`src/rtl/checkout_pkg.sv`:
```
`default_nettype none
// ============================================================================
// Module      : checkout_pkg
// Description : Shared state encoding and UPC digit positions for checkout.
// Revision    : 1.0 - initial release
// ============================================================================
package checkout_pkg;

    typedef enum logic [1:0] {
        IDLE  = 2'd0,
        EVAL  = 2'd1,
        ALARM = 2'd2
    } state_t;

    localparam int UPC_U = 2;
    localparam int UPC_P = 1;
    localparam int UPC_C = 0;

endpackage
`default_nettype wire

```
`src/rtl/upc_classify.sv`:
```
`default_nettype none
// ============================================================================
// Module      : upc_classify
// Description : Combinational discount / stolen classification of one item.
// Revision    : 1.0 - initial release
// ============================================================================
module upc_classify
    import checkout_pkg::*;
(
    input  logic [2:0] upc,
    input  logic       mark,
    output logic       discounted,
    output logic       stolen
);

    logic w_u;
    logic w_p;
    logic w_c;

    assign w_u = upc[UPC_U];
    assign w_p = upc[UPC_P];
    assign w_c = upc[UPC_C];

    assign discounted = w_p | (w_u & w_c);
    assign stolen     = ~mark & ((~w_p & ~w_c) | (w_u & ~w_p));

endmodule
`default_nettype wire

```
`src/rtl/checkout_controller.sv`:
```
`default_nettype none
// ============================================================================
// Module      : checkout_controller
// Description : Scan capture, classification sequencing, tallies and alarm.
// Revision    : 1.0 - initial release
// ============================================================================
module checkout_controller
    import checkout_pkg::*;
#(
    parameter int CNT_W        = 4,
    parameter int ALARM_CYCLES = 8
) (
    input  logic             clk,
    input  logic             reset_n,
    input  logic             scan,
    input  logic [2:0]       upc,
    input  logic             mark,
    input  logic             ack_alarm,
    input  logic             clear,
    output logic             busy,
    output logic             discounted,
    output logic             stolen,
    output logic             alarm,
    output logic [CNT_W-1:0] item_count,
    output logic [CNT_W-1:0] discount_count,
    output logic [CNT_W-1:0] stolen_count
);

    localparam logic [7:0] c_timer_load = 8'(ALARM_CYCLES - 1);

    state_t           r_state;
    state_t           w_state_next;
    logic             r_scan_q;
    logic [2:0]       r_upc;
    logic             r_mark;
    logic [7:0]       r_timer;
    logic             r_discounted;
    logic             r_stolen;
    logic [CNT_W-1:0] r_item_count;
    logic [CNT_W-1:0] r_discount_count;
    logic [CNT_W-1:0] r_stolen_count;
    logic             w_scan_rise;
    logic             w_discounted;
    logic             w_stolen;

    assign w_scan_rise = scan & ~r_scan_q;

    upc_classify u_classify (
        .upc        (r_upc),
        .mark       (r_mark),
        .discounted (w_discounted),
        .stolen     (w_stolen)
    );

    function automatic logic [CNT_W-1:0] sat_inc(input logic [CNT_W-1:0] v,
                                                 input logic             en);
        if (en && (v != {CNT_W{1'b1}})) begin
            return v + {{(CNT_W-1){1'b0}}, 1'b1};
        end
        return v;
    endfunction

    always_ff @(posedge clk or negedge reset_n) begin
        if (!reset_n) begin
            r_state <= IDLE;
        end else begin
            r_state <= w_state_next;
        end
    end

    always_comb begin
        w_state_next = r_state;
        if (clear) begin
            w_state_next = IDLE;
        end else begin
            case (r_state)
                IDLE:    if (w_scan_rise) w_state_next = EVAL;
                EVAL:    w_state_next = w_stolen ? ALARM : IDLE;
                ALARM:   if ((r_timer == 8'd0) && ack_alarm) w_state_next = IDLE;
                default: w_state_next = IDLE;
            endcase
        end
    end

    // The alarm is exactly the ALARM state: it is entered and left on the same edges.
    always_comb begin
        busy  = (r_state != IDLE);
        alarm = (r_state == ALARM);
    end

    always_ff @(posedge clk or negedge reset_n) begin
        if (!reset_n) begin
            r_scan_q         <= 1'b0;
            r_upc            <= 3'b000;
            r_mark           <= 1'b0;
            r_timer          <= 8'd0;
            r_discounted     <= 1'b0;
            r_stolen         <= 1'b0;
            r_item_count     <= '0;
            r_discount_count <= '0;
            r_stolen_count   <= '0;
        end else begin
            r_scan_q <= scan;
            if (clear) begin
                r_timer          <= 8'd0;
                r_discounted     <= 1'b0;
                r_stolen         <= 1'b0;
                r_item_count     <= '0;
                r_discount_count <= '0;
                r_stolen_count   <= '0;
            end else begin
                case (r_state)
                    IDLE: begin
                        if (w_scan_rise) begin
                            r_upc  <= upc;
                            r_mark <= mark;
                        end
                    end
                    EVAL: begin
                        r_discounted     <= w_discounted;
                        r_stolen         <= w_stolen;
                        r_item_count     <= sat_inc(r_item_count, 1'b1);
                        r_discount_count <= sat_inc(r_discount_count, w_discounted);
                        r_stolen_count   <= sat_inc(r_stolen_count, w_stolen);
                        if (w_stolen) begin
                            r_timer <= c_timer_load;
                        end
                    end
                    ALARM: begin
                        if (r_timer != 8'd0) begin
                            r_timer <= r_timer - 8'd1;
                        end
                    end
                    default: ;
                endcase
            end
        end
    end

    assign discounted     = r_discounted;
    assign stolen         = r_stolen;
    assign item_count     = r_item_count;
    assign discount_count = r_discount_count;
    assign stolen_count   = r_stolen_count;

endmodule
`default_nettype wire

```
`config.mk`:
```
export PLATFORM = asap7
export DESIGN_NAME = checkout_controller
export DESIGN_NICKNAME = d
export VERILOG_FILES = /design/src/rtl/checkout_pkg.sv /design/src/rtl/upc_classify.sv /design/src/rtl/checkout_controller.sv
export SDC_FILE = /design/constraint.sdc
export NUM_CORES = 1
export LEC_CHECK = 0
export BUFFER_PORTS_ARGS = -buffer_cell BUFx2_ASAP7_75t_R
export CAP_MARGIN = 25
export CORE_ASPECT_RATIO = 0.5
export CORE_MARGIN = 1.5
export CORE_UTILIZATION = 40
export CORNER = TC
export CTS_BUF_LIST = BUFx2_ASAP7_75t_R
export DETAILED_ROUTE_END_ITERATION = 10
export GPL_ROUTABILITY_DRIVEN = 0
export GPL_TIMING_DRIVEN = 0
export PLACE_DENSITY = 0.67
export REMOVE_ABC_BUFFERS = 1
export SETUP_SLACK_MARGIN = 2.0
export SLEW_MARGIN = 15
export SYNTH_ARGS = -nofsm -noshare
export SYNTH_HDL_FRONTEND = slang
export SYNTH_SLANG_ARGS = --single-unit
```
`constraint.sdc`:
```
# times in ps, capacitances in fF
create_clock -name clk -period 360 [get_ports clk]
set_input_delay 0 -clock clk [delete_from_list [all_inputs] [get_ports clk]]
set_output_delay 0 -clock clk [all_outputs]
set_load 5 [all_outputs]
```
==> results of run 1 <==
-- area by class of cell --
class	instances	share of cell area [%]
sequential	29	39.4
multi-input combinational	91	33.1
timing repair buffer	49	12.8
tie	29	4.54
inverter	26	4.39
tap	36	3.76
clock buffer	5	1.31
clock inverter	3	0.731
-- timing repair --
action / 4_1_cts / 5_1_grt
hold endpoints to repair: 44 / 0
hold buffers: 25 / 0
gates resized for setup: 0 / 0
-- cells by family (layout without fill, tap and decap cells) --
| group | Yosys count | after routing | synth area share (%) |
|---|---|---|---|
| compound gates | 37 | 37 | 18.9 |
| buf+inv | 30 | 83 | 7.57 |
| simple gates | 54 | 54 | 23.2 |
| other cells | 1 | 29 | 0.199 |
| flops | 29 | 29 | 50.1 |
-- state kept, by name, summed over array words and instances, names as in the netlist --
register	cells
r_upc	3
discounted	1
r_mark	1
stolen_count	4
discount_count	4
stolen	1
r_scan_q	1
r_state	2
item_count	4
r_timer	8
-- critical path: cells and delay by family, from the launching register on --
family / cells / cell delay, ps
AOI/OAI and AO/OA: 2 / 76
buffers and inverters: 1 / 22
DFF: 1 / 90
and+or+nand+nor: 2 / 84
-- cell usage after synthesis (2+ instances only) --
| library cell | count |
|---|---|
| DFFASRHQNx1 | 29 |
| OA211x2 | 4 |
| AOI211x1 | 3 |
| OAI21x1 | 5 |
| AND4x1 | 2 |
| NOR2x1 | 8 |
| INVx1 | 23 |
| BUFx6f | 2 |
| AND2x2 | 4 |
| OR2x2 | 3 |
| AND3x1 | 10 |
| OA21x2 | 5 |
| AOI21x1 | 6 |
| NAND2x1 | 7 |
| BUFx2 | 2 |
| OR4x1 | 4 |
| OR3x1 | 12 |
| AO21x1 | 11 |
-- power breakdown --
part,leakage (µW),internal [µW],switching [µW]
clock,0.000546,16.9,34.7
combinational,0.0141,17.8,20.6
sequential,0.00435,65.3,5.53
total,0.0190,99.9,60.8
-- metal layers --
layer	vias up	part of all wire, %
M4	26	8.2
M5	0	4.8
M3	95	49
M2	905	37
M1	645	-
M7	-	0
M6	0	0
-- through the flow --
stage | area, µm² | instances
2_1_floorplan | 22.7 | 175
3_3_place_gp | 25.5 | 235
3_5_place_dp | 25.5 | 235
4_1_cts | 27.9 | 268
5_1_grt | 27.9 | 268
6_report | 27.9 | 268
-- final timing paths --
check	start	endpoint	slack (ps)	depth (start not counted)
min in group clk	clear	discount_count[1]$_DFFE_PN0P_	13	4
max in group asynchronous	reset_n	r_timer[1]$_DFFE_PN0P_	312	4
max reg2reg	r_state[0]$_DFFE_PN0P_	r_timer[6]$_DFFE_PN0P_	68	5
min reg2reg	r_timer[7]$_DFFE_PN0P_	r_timer[7]$_DFFE_PN0P_	55	1
max	r_state[0]$_DFFE_PN0P_	r_timer[6]$_DFFE_PN0P_	68	5
min	reset_n	stolen_count[3]$_DFFE_PN0P_	11	4
==> summary.md, run 1 <==
| Metric | Value |
|---|---|
| Fill cell total of the finished layout | `about 280` |
| H-tree depth | `2` |
| Post-synth top area share | `50.1%` |
| Core Box Area | `about 51 µm²` |
| Flops & latches, synth | `29` |
| Most common cell after layout, fill and taps aside | `BUFx2` |
| Via-to-Cell Ratio | `between 6 and 7` |
| Post-layout power | `161 µW` |
| CP Data Arrival Time | `~320 ps` |
| Post-CTS Setup Inserts | `0` |
| # clock sinks | `29` |
| Grt peak-use layer | `M2` |
| Worst setup EP type | `flip-flop` |
| Seq/Total Area, Yosys | `50.1%` |
| Clk Latency, worst-skew pair | `50 ps` |
| Share of cells above drive strength 1 | `between 30% and 40%` |
| Fin crit share | `81.1%` |
| PortBufs | `24` |
| TNS Setup | `0 ps` |
| Critical-path cell list | `INVx3 > AND4x2 > AO221x2 > AND4x1 > AO21x1` |
| Pleak | `0.0190 µW` |
| Syn_area_per_cell | `0.145 µm²` |
| Die Y | `between 8 and 9 µm` |
| Die area | `111 µm²` |
| Async SR Flop Fraction | `100%` |
| Max Clock Skew | `~4.8 ps` |
| HPWL Detailed | `299 µm` |
| DR WL/cell | `about 1.5 µm` |
| M2 layer wirelength in the final routing | `154 µm` |
| Die X-Extent | `between 10 and 15 µm` |
| Final hold violations | `0` |
| CTS Buf Count | `5` |
| Slowest stage cell, crit path | `DFFASRHQNx1` |
| Grt ovf | `0` |
| Setup WS post-layout | `67.9 ps` |
| Commonest non-fill, non-tap cells in the layout | `54 x BUFx2, 29 x DFFASRHQNx1, 29 x TIEHIx1` |
| CTS tree | `done` |
| Hold Crit Class | `in -> async` |
| M4 Usage GRT | `1.58%` |
| Headroom to the max-slew limit | `59.6%` |
| RSZ-0062 raised after global routing | `no` |
| WL M4 | `34 µm` |
| Remaining antenna violation count | `0` |
| Pre-CTS setup slack | `~75 ps` |
| Largest net degree at the start of global routing | `30` |
| Multi-input logic area | `9.24 µm²` |
| Max-slew violation total from the final report | `0` |
| Area leader, netlist | `DFFASRHQNx1` |
| P per Cell Area | `5760 mW/mm²` |
| Detailed Route WL | `415 µm` |
| Most common flop cell mapped by yosys | `DFFASRHQNx1` |
| Mapped Area | `between 20 and 25 µm²` |
| First-pass GRT wire length | `698 µm` |
| Ant. Diodes | `0` |
| Slew @ Worst Pin | `between 100 and 150 ps` |
| CP max FO | `12` |
| Initial cell density of the core | `a little over two fifths` |
| Synth cell types | `29` |
| Ranking of synthesized cells by area | `DFFASRHQNx1 50%, OR3x1 4.8%, INVx1 4.6%` |
| Root Driver | `BUFx2` |
| Gr usage total | `4.81%` |
| GR Layer Usage M2 | `10.2%` |
| GR Util M3 | `9.74%` |
| Max Freq | `roughly 3400 MHz` |
| Synth Instances | `around 150` |
| Slowest stage delay, CP | `90 ps` |
| Rows | `18` |
| Final setup fails | `0` |
| Total of max-cap violations | `0` |
| Status | `completed` |
| Post-layout util | `55.1%` |
| Detailed Route Iter0 Violations | `36` |
| Clock period minus worst slack | `292 ps` |
| DR DRC count | `0` |
| I/O pins | `25` |
| Ys Warns | `1` |
| Clock-pin slew on the worst setup and hold paths | `30 ps` |
| M3 wire length | `between 200 and 250 µm` |
| Register Area | `around 11 µm²` |
| Setup CP Type | `reg -> reg` |
| Worst hold slack | `11.1 ps` |
| Layout Nets | `240` |
| Worst EP required | `between 300 and 400 ps` |
| Area delta synth->final | `27.2%` |
| Peak supply drop | `approximately 0.0016 V` |
| Drt pass-1 iters | `2` |
| Vias in the first global route | `about 1600` |
| CTS max path bufs | `2` |
| Vias | `about 1700` |
| Startpoint Class | `flip-flop` |
Power figures use the tool's default switching activity.
==> run 2: changes to the inputs <==
- ABC_AREA: default -> 1
- PLACE_DENSITY: 0.67 -> 0.69
- clock period: 360 -> 237 ps (I/O delays scaled with it)
==> summary.md, run 2 <==
| Metric | Value |
|---|---|
| Multi-input logic area | `12.4 µm²` |
| Fin crit share | `a little over nine tenths` |
| Worst EP required | `between 200 and 300 ps` |
| Pleak | `0.0244 µW` |
| Flops & latches, synth | `29` |
| Async SR Flop Fraction | `100%` |
| Via-to-Cell Ratio | `roughly 5.8` |
| Area delta synth->final | `28.8%` |
| Peak supply drop | `a little over 0.004 V` |
| Die X-Extent | `14.3 µm` |
| Syn_area_per_cell | `0.137 µm²` |
| Gr usage total | `4.69%` |
| Most common flop cell mapped by yosys | `DFFASRHQNx1` |
| Reg2reg end | `discount_count[0]$_DFFE_PN0P_` |
| Clk Latency, worst-skew pair | `50 ps` |
| Max Clock Skew | `approximately 4.6 ps` |
| Final setup fails | `0` |
| First-pass GRT wire length | `775 µm` |
| Detailed Route Iter0 Violations | `24` |
| Total placed instance area | `28.9 µm²` |
| DR DRC count | `0` |
| CTS Buf Count | `5` |
| I/O pins | `25` |
| Vias in the first global route | `1786` |
| R2r startpoint | `r_state[1]$_DFFE_PN0P_` |
| Root Driver | `BUFx2` |
| P per Cell Area | `8230 mW/mm²` |
| Register Area | `11.0 µm²` |
| Die Y | `8.63 µm` |
| Headroom to the max-slew limit | `between 50 and 60%` |
| Vias | `approximately 1800` |
| H-tree depth | `2` |
| Mapped Area | `25.4 µm²` |
| Status | `completed` |
| Initial cell density of the core | `41.8%` |
| Synth cell count leaders | `29 x DFFASRHQNx1, 29 x INVx1, 24 x NAND2x1` |
| Synth Instances | `185` |
| Commonest non-fill, non-tap cells in the layout | `52 x BUFx2, 29 x DFFASRHQNx1, 29 x TIEHIx1` |
| Core Box Area | `roughly 60 µm²` |
| Drt pass-1 iters | `2` |
| Ys Warns | `1` |
| Worst setup EP type | `flip-flop` |
| Max-slew violation total from the final report | `0` |
| Hold Crit Class | `in -> reg` |
| Max Freq | `approximately 4300 MHz` |
| Flop-to-flop setup slack | `7 ps` |
| Slew @ Worst Pin | `around 130 ps` |
| Largest net degree at the start of global routing | `30` |
| CTS tree | `done` |
| CP max FO | `5` |
| Rows | `20` |
| Setup CP Type | `reg -> reg` |
| Ranking of synthesized cells by area | `DFFASRHQNx1 43%, OAI21x1 11%, NAND2x1 8.3%` |
| Path depth of the worst reg2reg path | `6` |
| HPWL Detailed | `311 µm` |
| Post-synth top area share | `43.3%` |
| Hold path cells | `4` |
| Post-route insts no fill | `around 320` |
| Dpl cells | `around 270` |
| Seq/Total Area, Yosys | `43.3%` |
| Max FFs per register | `8` |
| HP Start | `clear` |
| Final hold violations | `0` |
| Share of cells above drive strength 1 | `35.5%` |
| CTS max path bufs | `2` |
| Startpoint Class | `flip-flop` |
| Ant. Diodes | `0` |
| Area leader, netlist | `DFFASRHQNx1` |
| DR WL/cell | `approximately 1.4 µm` |
| Detailed Route WL | `approximately 450 µm` |
| Remaining antenna violation count | `0` |
| Synth cell types | `23` |
| Clock-pin slew on the worst setup and hold paths | `roughly 30 ps` |
| CP Data Arrival Time | `262 ps` |
| # clock sinks | `29` |
| Post-route cell area | `32.7 µm²` |
| Layout Nets | `287` |
| Die area | `~120 µm²` |
| PortBufs | `24` |
| Top reg by flops | `r_timer` |
| Grt ovf | `0` |
| Hold Path End | `item_count[0]$_DFFE_PN0P_` |
| Total of max-cap violations | `0` |
| Clock period minus worst slack | `230 ps` |
| Most common cell after layout, fill and taps aside | `BUFx2` |
| Fill cell total of the finished layout | `332` |
| RSZ-0062 raised after global routing | `yes` |
## run 2: worst max-delay path by stage
stage,start,end,slack [ps],cells past startpoint
after CTS,r_state[1]$_DFFE_PN0P_,discount_count[1]$_DFFE_PN0P_,4,6
after floorplan,r_state[0]$_DFFE_PN0P_,r_timer[0]$_DFFE_PN0P_,-5,6
after detailed placement,clear,r_timer[7]$_DFFE_PN0P_,-34,6
final,r_state[1]$_DFFE_PN0P_,discount_count[0]$_DFFE_PN0P_,7,6
after global placement,clear,r_timer[7]$_DFFE_PN0P_,-32,6
after global routing,r_state[1]$_DFFE_PN0P_,discount_count[1]$_DFFE_PN0P_,-2,7
## run 2: cells by family (layout without fill, tap and decap cells)
group,count (synthesis),in the layout,share of synthesized area (%)
AO/OA/AOI/OAI,46,46,19.8
XOR/XNOR,4,4,2.53
buffers and inverters,36,102,7.70
flip-flops,29,29,43.3
other,1,29,0.172
AND/OR/NAND/NOR,69,69,26.5
## run 2: layout make-up
| cell class | instances | area share [%] |
|---|---|---|
| sequential | 29 | 33.6 |
| inverter | 31 | 4.28 |
| clock buffer | 5 | 1.12 |
| multi-input combinational | 119 | 37.9 |
| tie | 29 | 3.88 |
| tap | 40 | 3.57 |
| timing repair buffer | 63 | 15.0 |
| clock inverter | 3 | 0.535 |
## run 2: routing by layer
layer,track usage (%),routed length [µm],vias to the layer above,part of all wire [%]
M7,0,0,-,0
M6,0,0,0,0
M5,2.41,26,0,5.8
M4,1.51,25,27,5.5
M3,9.18,229,75,51
M2,9.89,171,1009,38
M1,-,-,730,-
## run 2: per-stage QoR
| step | setup WS [ps] | hold slack (ps) | utilization (%) | setup TNS, ps | total power, µW |
|---|---|---|---|---|---|
| floorplan | -5.42 | -21.2 | - | -31.4 | 166 |
| global placement | -32.1 | 6.97 | 47.7 | -233 | 179 |
| detailed placement | -34.5 | 7.37 | 47.7 | -249 | 180 |
| CTS | 4.14 | 1.56 | 52.5 | 0 | 265 |
| global route | -2.49 | 6.22 | 53.9 | -4.86 | 280 |
| finish | 6.82 | 7.70 | 53.9 | 0 | 269 |
## run 2: power by group
group	total (µW)	switching (µW)	internal [µW]	leakage [µW]
registers	111	9.70	101	0.00436
logic	81.0	46.3	34.7	0.0195
clock network	76.6	52.0	24.7	0.000495
total	269	108	161	0.0244
## run 2: timing repair
action,in CTS,in global routing
endpoints found under the setup margin,12,16
gates resized for setup,0,5
cloned,0,1
setup buffers,7,7
pin swaps,2,6
hold buffers,23,1
endpoints found under the hold margin,43,1
## run 2: critical path: stages, from the launching register on
cell	delay, ps
DFFASRHQNx1	69
INVx2	19
NOR2x1	27
NAND2x1	33
NOR2x1	25
BUFx3	24
AOI211x1	14
==> run 3: changes to the inputs <==
- ABC_AREA: 1 -> 0
==> summary.md, run 3 (synthesis gave the netlist of run 1 again) <==
| Metric | Value |
|---|---|
| Status | `finished, violations left` |
| Failing checks | `setup timing` |
| Core Box Area | `~50 µm²` |
| Clk Latency, worst-skew pair | `50 ps` |
| First-pass GRT wire length | `727 µm` |
| Via-to-Cell Ratio | `approximately 6.2` |
| Die area | `111 µm²` |
| Fill cell total of the finished layout | `258` |
| HP Start | `clear` |
| Pleak | `0.0236 µW` |
| Max-slew violation total from the final report | `0` |
| RSZ-0062 raised after global routing | `yes` |
| R2r startpoint | `r_state[1]$_DFFE_PN0P_` |
| CP max FO | `6` |
| Detailed Route WL | `448 µm` |
| CP Data Arrival Time | `278 ps` |
| Total of max-cap violations | `0` |
| Drt pass-1 iters | `2` |
| Total placed instance area | `25.5 µm²` |
| Sw Ratio | `a little over a third` |
| DR DRC count | `0` |
| Layout Nets | `261` |
| Startpoint Class | `flip-flop` |
| Worst setup EP type | `flip-flop` |
| Largest net degree at the start of global routing | `30` |
| Die X-Extent | `13.5 µm` |
| Initial cell density of the core | `a little over two fifths` |
| Area delta synth->final | `37.4%` |
| Rows | `18` |
| Remaining antenna violation count | `0` |
| I/O pins | `25` |
| Clock period minus worst slack | `246 ps` |
| Share of cells above drive strength 1 | `around two fifths` |
| HPWL Detailed | `298 µm` |
| Max FFs per register | `8` |
| Commonest non-fill, non-tap cells in the layout | `52 x BUFx2, 29 x DFFASRHQNx1, 29 x TIEHIx1` |
| Fin crit share | `104%` |
| Worst EP required | `269 ps` |
| CTS Buf Count | `5` |
| Detailed Route Iter0 Violations | `54` |
| Int Power | `about 160 µW` |
| P per Cell Area | `approximately 8200 mW/mm²` |
| Gr usage total | `between 5 and 6%` |
| Vias in the first global route | `between 1500 and 2000` |
| Slew @ Worst Pin | `121 ps` |
| H-tree depth | `2` |
| Top reg by flops | `r_timer` |
| CTS max path bufs | `2` |
| Die Y | `8.24 µm` |
| Flop-to-flop setup slack | `-9 ps` |
| Grt ovf | `0` |
| Comb power frac | `27.7%` |
| Sequential share of power | `42.6%` |
| PortBufs | `24` |
| CTS tree | `done` |
| Hold Crit Class | `in -> reg` |
| Post-route cell area | `30.2 µm²` |
| Critical path origin | `r_state[1]$_DFFE_PN0P_` |
| Final setup fails | `11` |
| Most common cell after layout, fill and taps aside | `BUFx2` |
| Clock-pin slew on the worst setup and hold paths | `27 ps` |
| Setup CP Type | `reg -> reg` |
| Setup WS post-layout | `-8.77 ps` |
| Vias | `1784` |
| Peak supply drop | `0.00257 V` |
| TNS Setup | `-43.7 ps` |
| Clock share of power | `29.6%` |
| Root Driver | `BUFx2` |
| Ant. Diodes | `0` |
| # clock sinks | `29` |
| Max Freq | `slightly above 4000 MHz` |
| Headroom to the max-slew limit | `62.3%` |
| Final hold violations | `0` |
| Net Switching | `89.3 µW` |
| DR WL/cell | `1.56 µm` |
| Max Clock Skew | `3.79 ps` |
==> run 3: changes by cell type in the layout (fill, tap and decap cells not counted), sizes merged, moves of 4 or more <==
cell   delta
NAND2    -24
OAI21    -18
NOR2     -17
OR3      +11
AND3      +7
BUF       +7
INV       -7
OA211     +4
XOR2      -4
==> run 3: final timing paths <==
kind,endpoint,depth (start not counted)
worst max-delay path,r_timer[1]$_DFFE_PN0P_,5
worst min-delay path,stolen_count[3]$_DFFE_PN0P_,3
worst max register to register,r_timer[1]$_DFFE_PN0P_,5
worst min register to register,r_timer[7]$_DFFE_PN0P_,1
max in group asynchronous,r_timer[7]$_DFFE_PN0P_,4
min in group asynchronous,r_upc[2]$_DFFE_PN0P_,4
==> run 3: repair_timing <==
item,CTS,global route
setup buffers,13,9
cloned,1,0
hold endpoints to repair,44,4
setup endpoints to repair,15,19
gates resized for setup,4,6
pin swaps,11,6
hold buffers,19,4
==> run 3: worst max-delay path, cell delays in order, from the launching register on <==
cell and delay (ps):
DFFASRHQNx1 64, BUFx3 23, AND4x2 42, AO221x2 48, AO21x1 23, AND3x2 27
==> run 3: power by group through the flow <==
stage / registers, µW / clock network [µW] / logic (µW)
global route: 106 / 79.4 / 72.2
CTS: 106 / 73.9 / 64.9
detailed placement: 110 / 0 / 48.4
finish: 106 / 73.5 / 68.8
floorplan: 109 / 0 / 36.7
global placement: 110 / 0 / 47.8
==> run 3: metal layers <==
| metal | vias to the layer above | track usage [%] | wire, µm |
|---|---|---|---|
| M5 | 0 | 2.42 | 24 |
| M1 | 690 | - | - |
| M6 | 0 | 0 | 0 |
| M7 | - | 0 | 0 |
| M3 | 104 | 10.4 | 224 |
| M4 | 26 | 1.54 | 36 |
| M2 | 964 | 10.4 | 162 |
==> run 3: final cells by class <==
cell class	count	area, µm²	share of cell area [%]
Sequential cell	29	11.0	36.5
Multi-Input combinational cell	92	9.54	31.6
Timing Repair Buffer	69	5.57	18.5
Tie cell	29	1.27	4.21
Inverter	26	1.24	4.11
Tap cell	36	1.05	3.48
Clock buffer	6	0.437	1.45
Clock inverter	1	0.0583	0.193
==> run 3: stage by stage <==
stage	setup WS [ps]	hold slack [ps]	power, µW	util, %	cells
after floorplan	-32.1	-21.2	146	-	175
after global placement	-46.6	7.48	158	50.4	235
after detailed placement	-49.8	7.14	159	50.4	235
after CTS	-8.94	0.345	244	56.9	275
after global routing	-14.7	2.28	258	59.5	288
final	-8.77	3.39	248	59.5	288
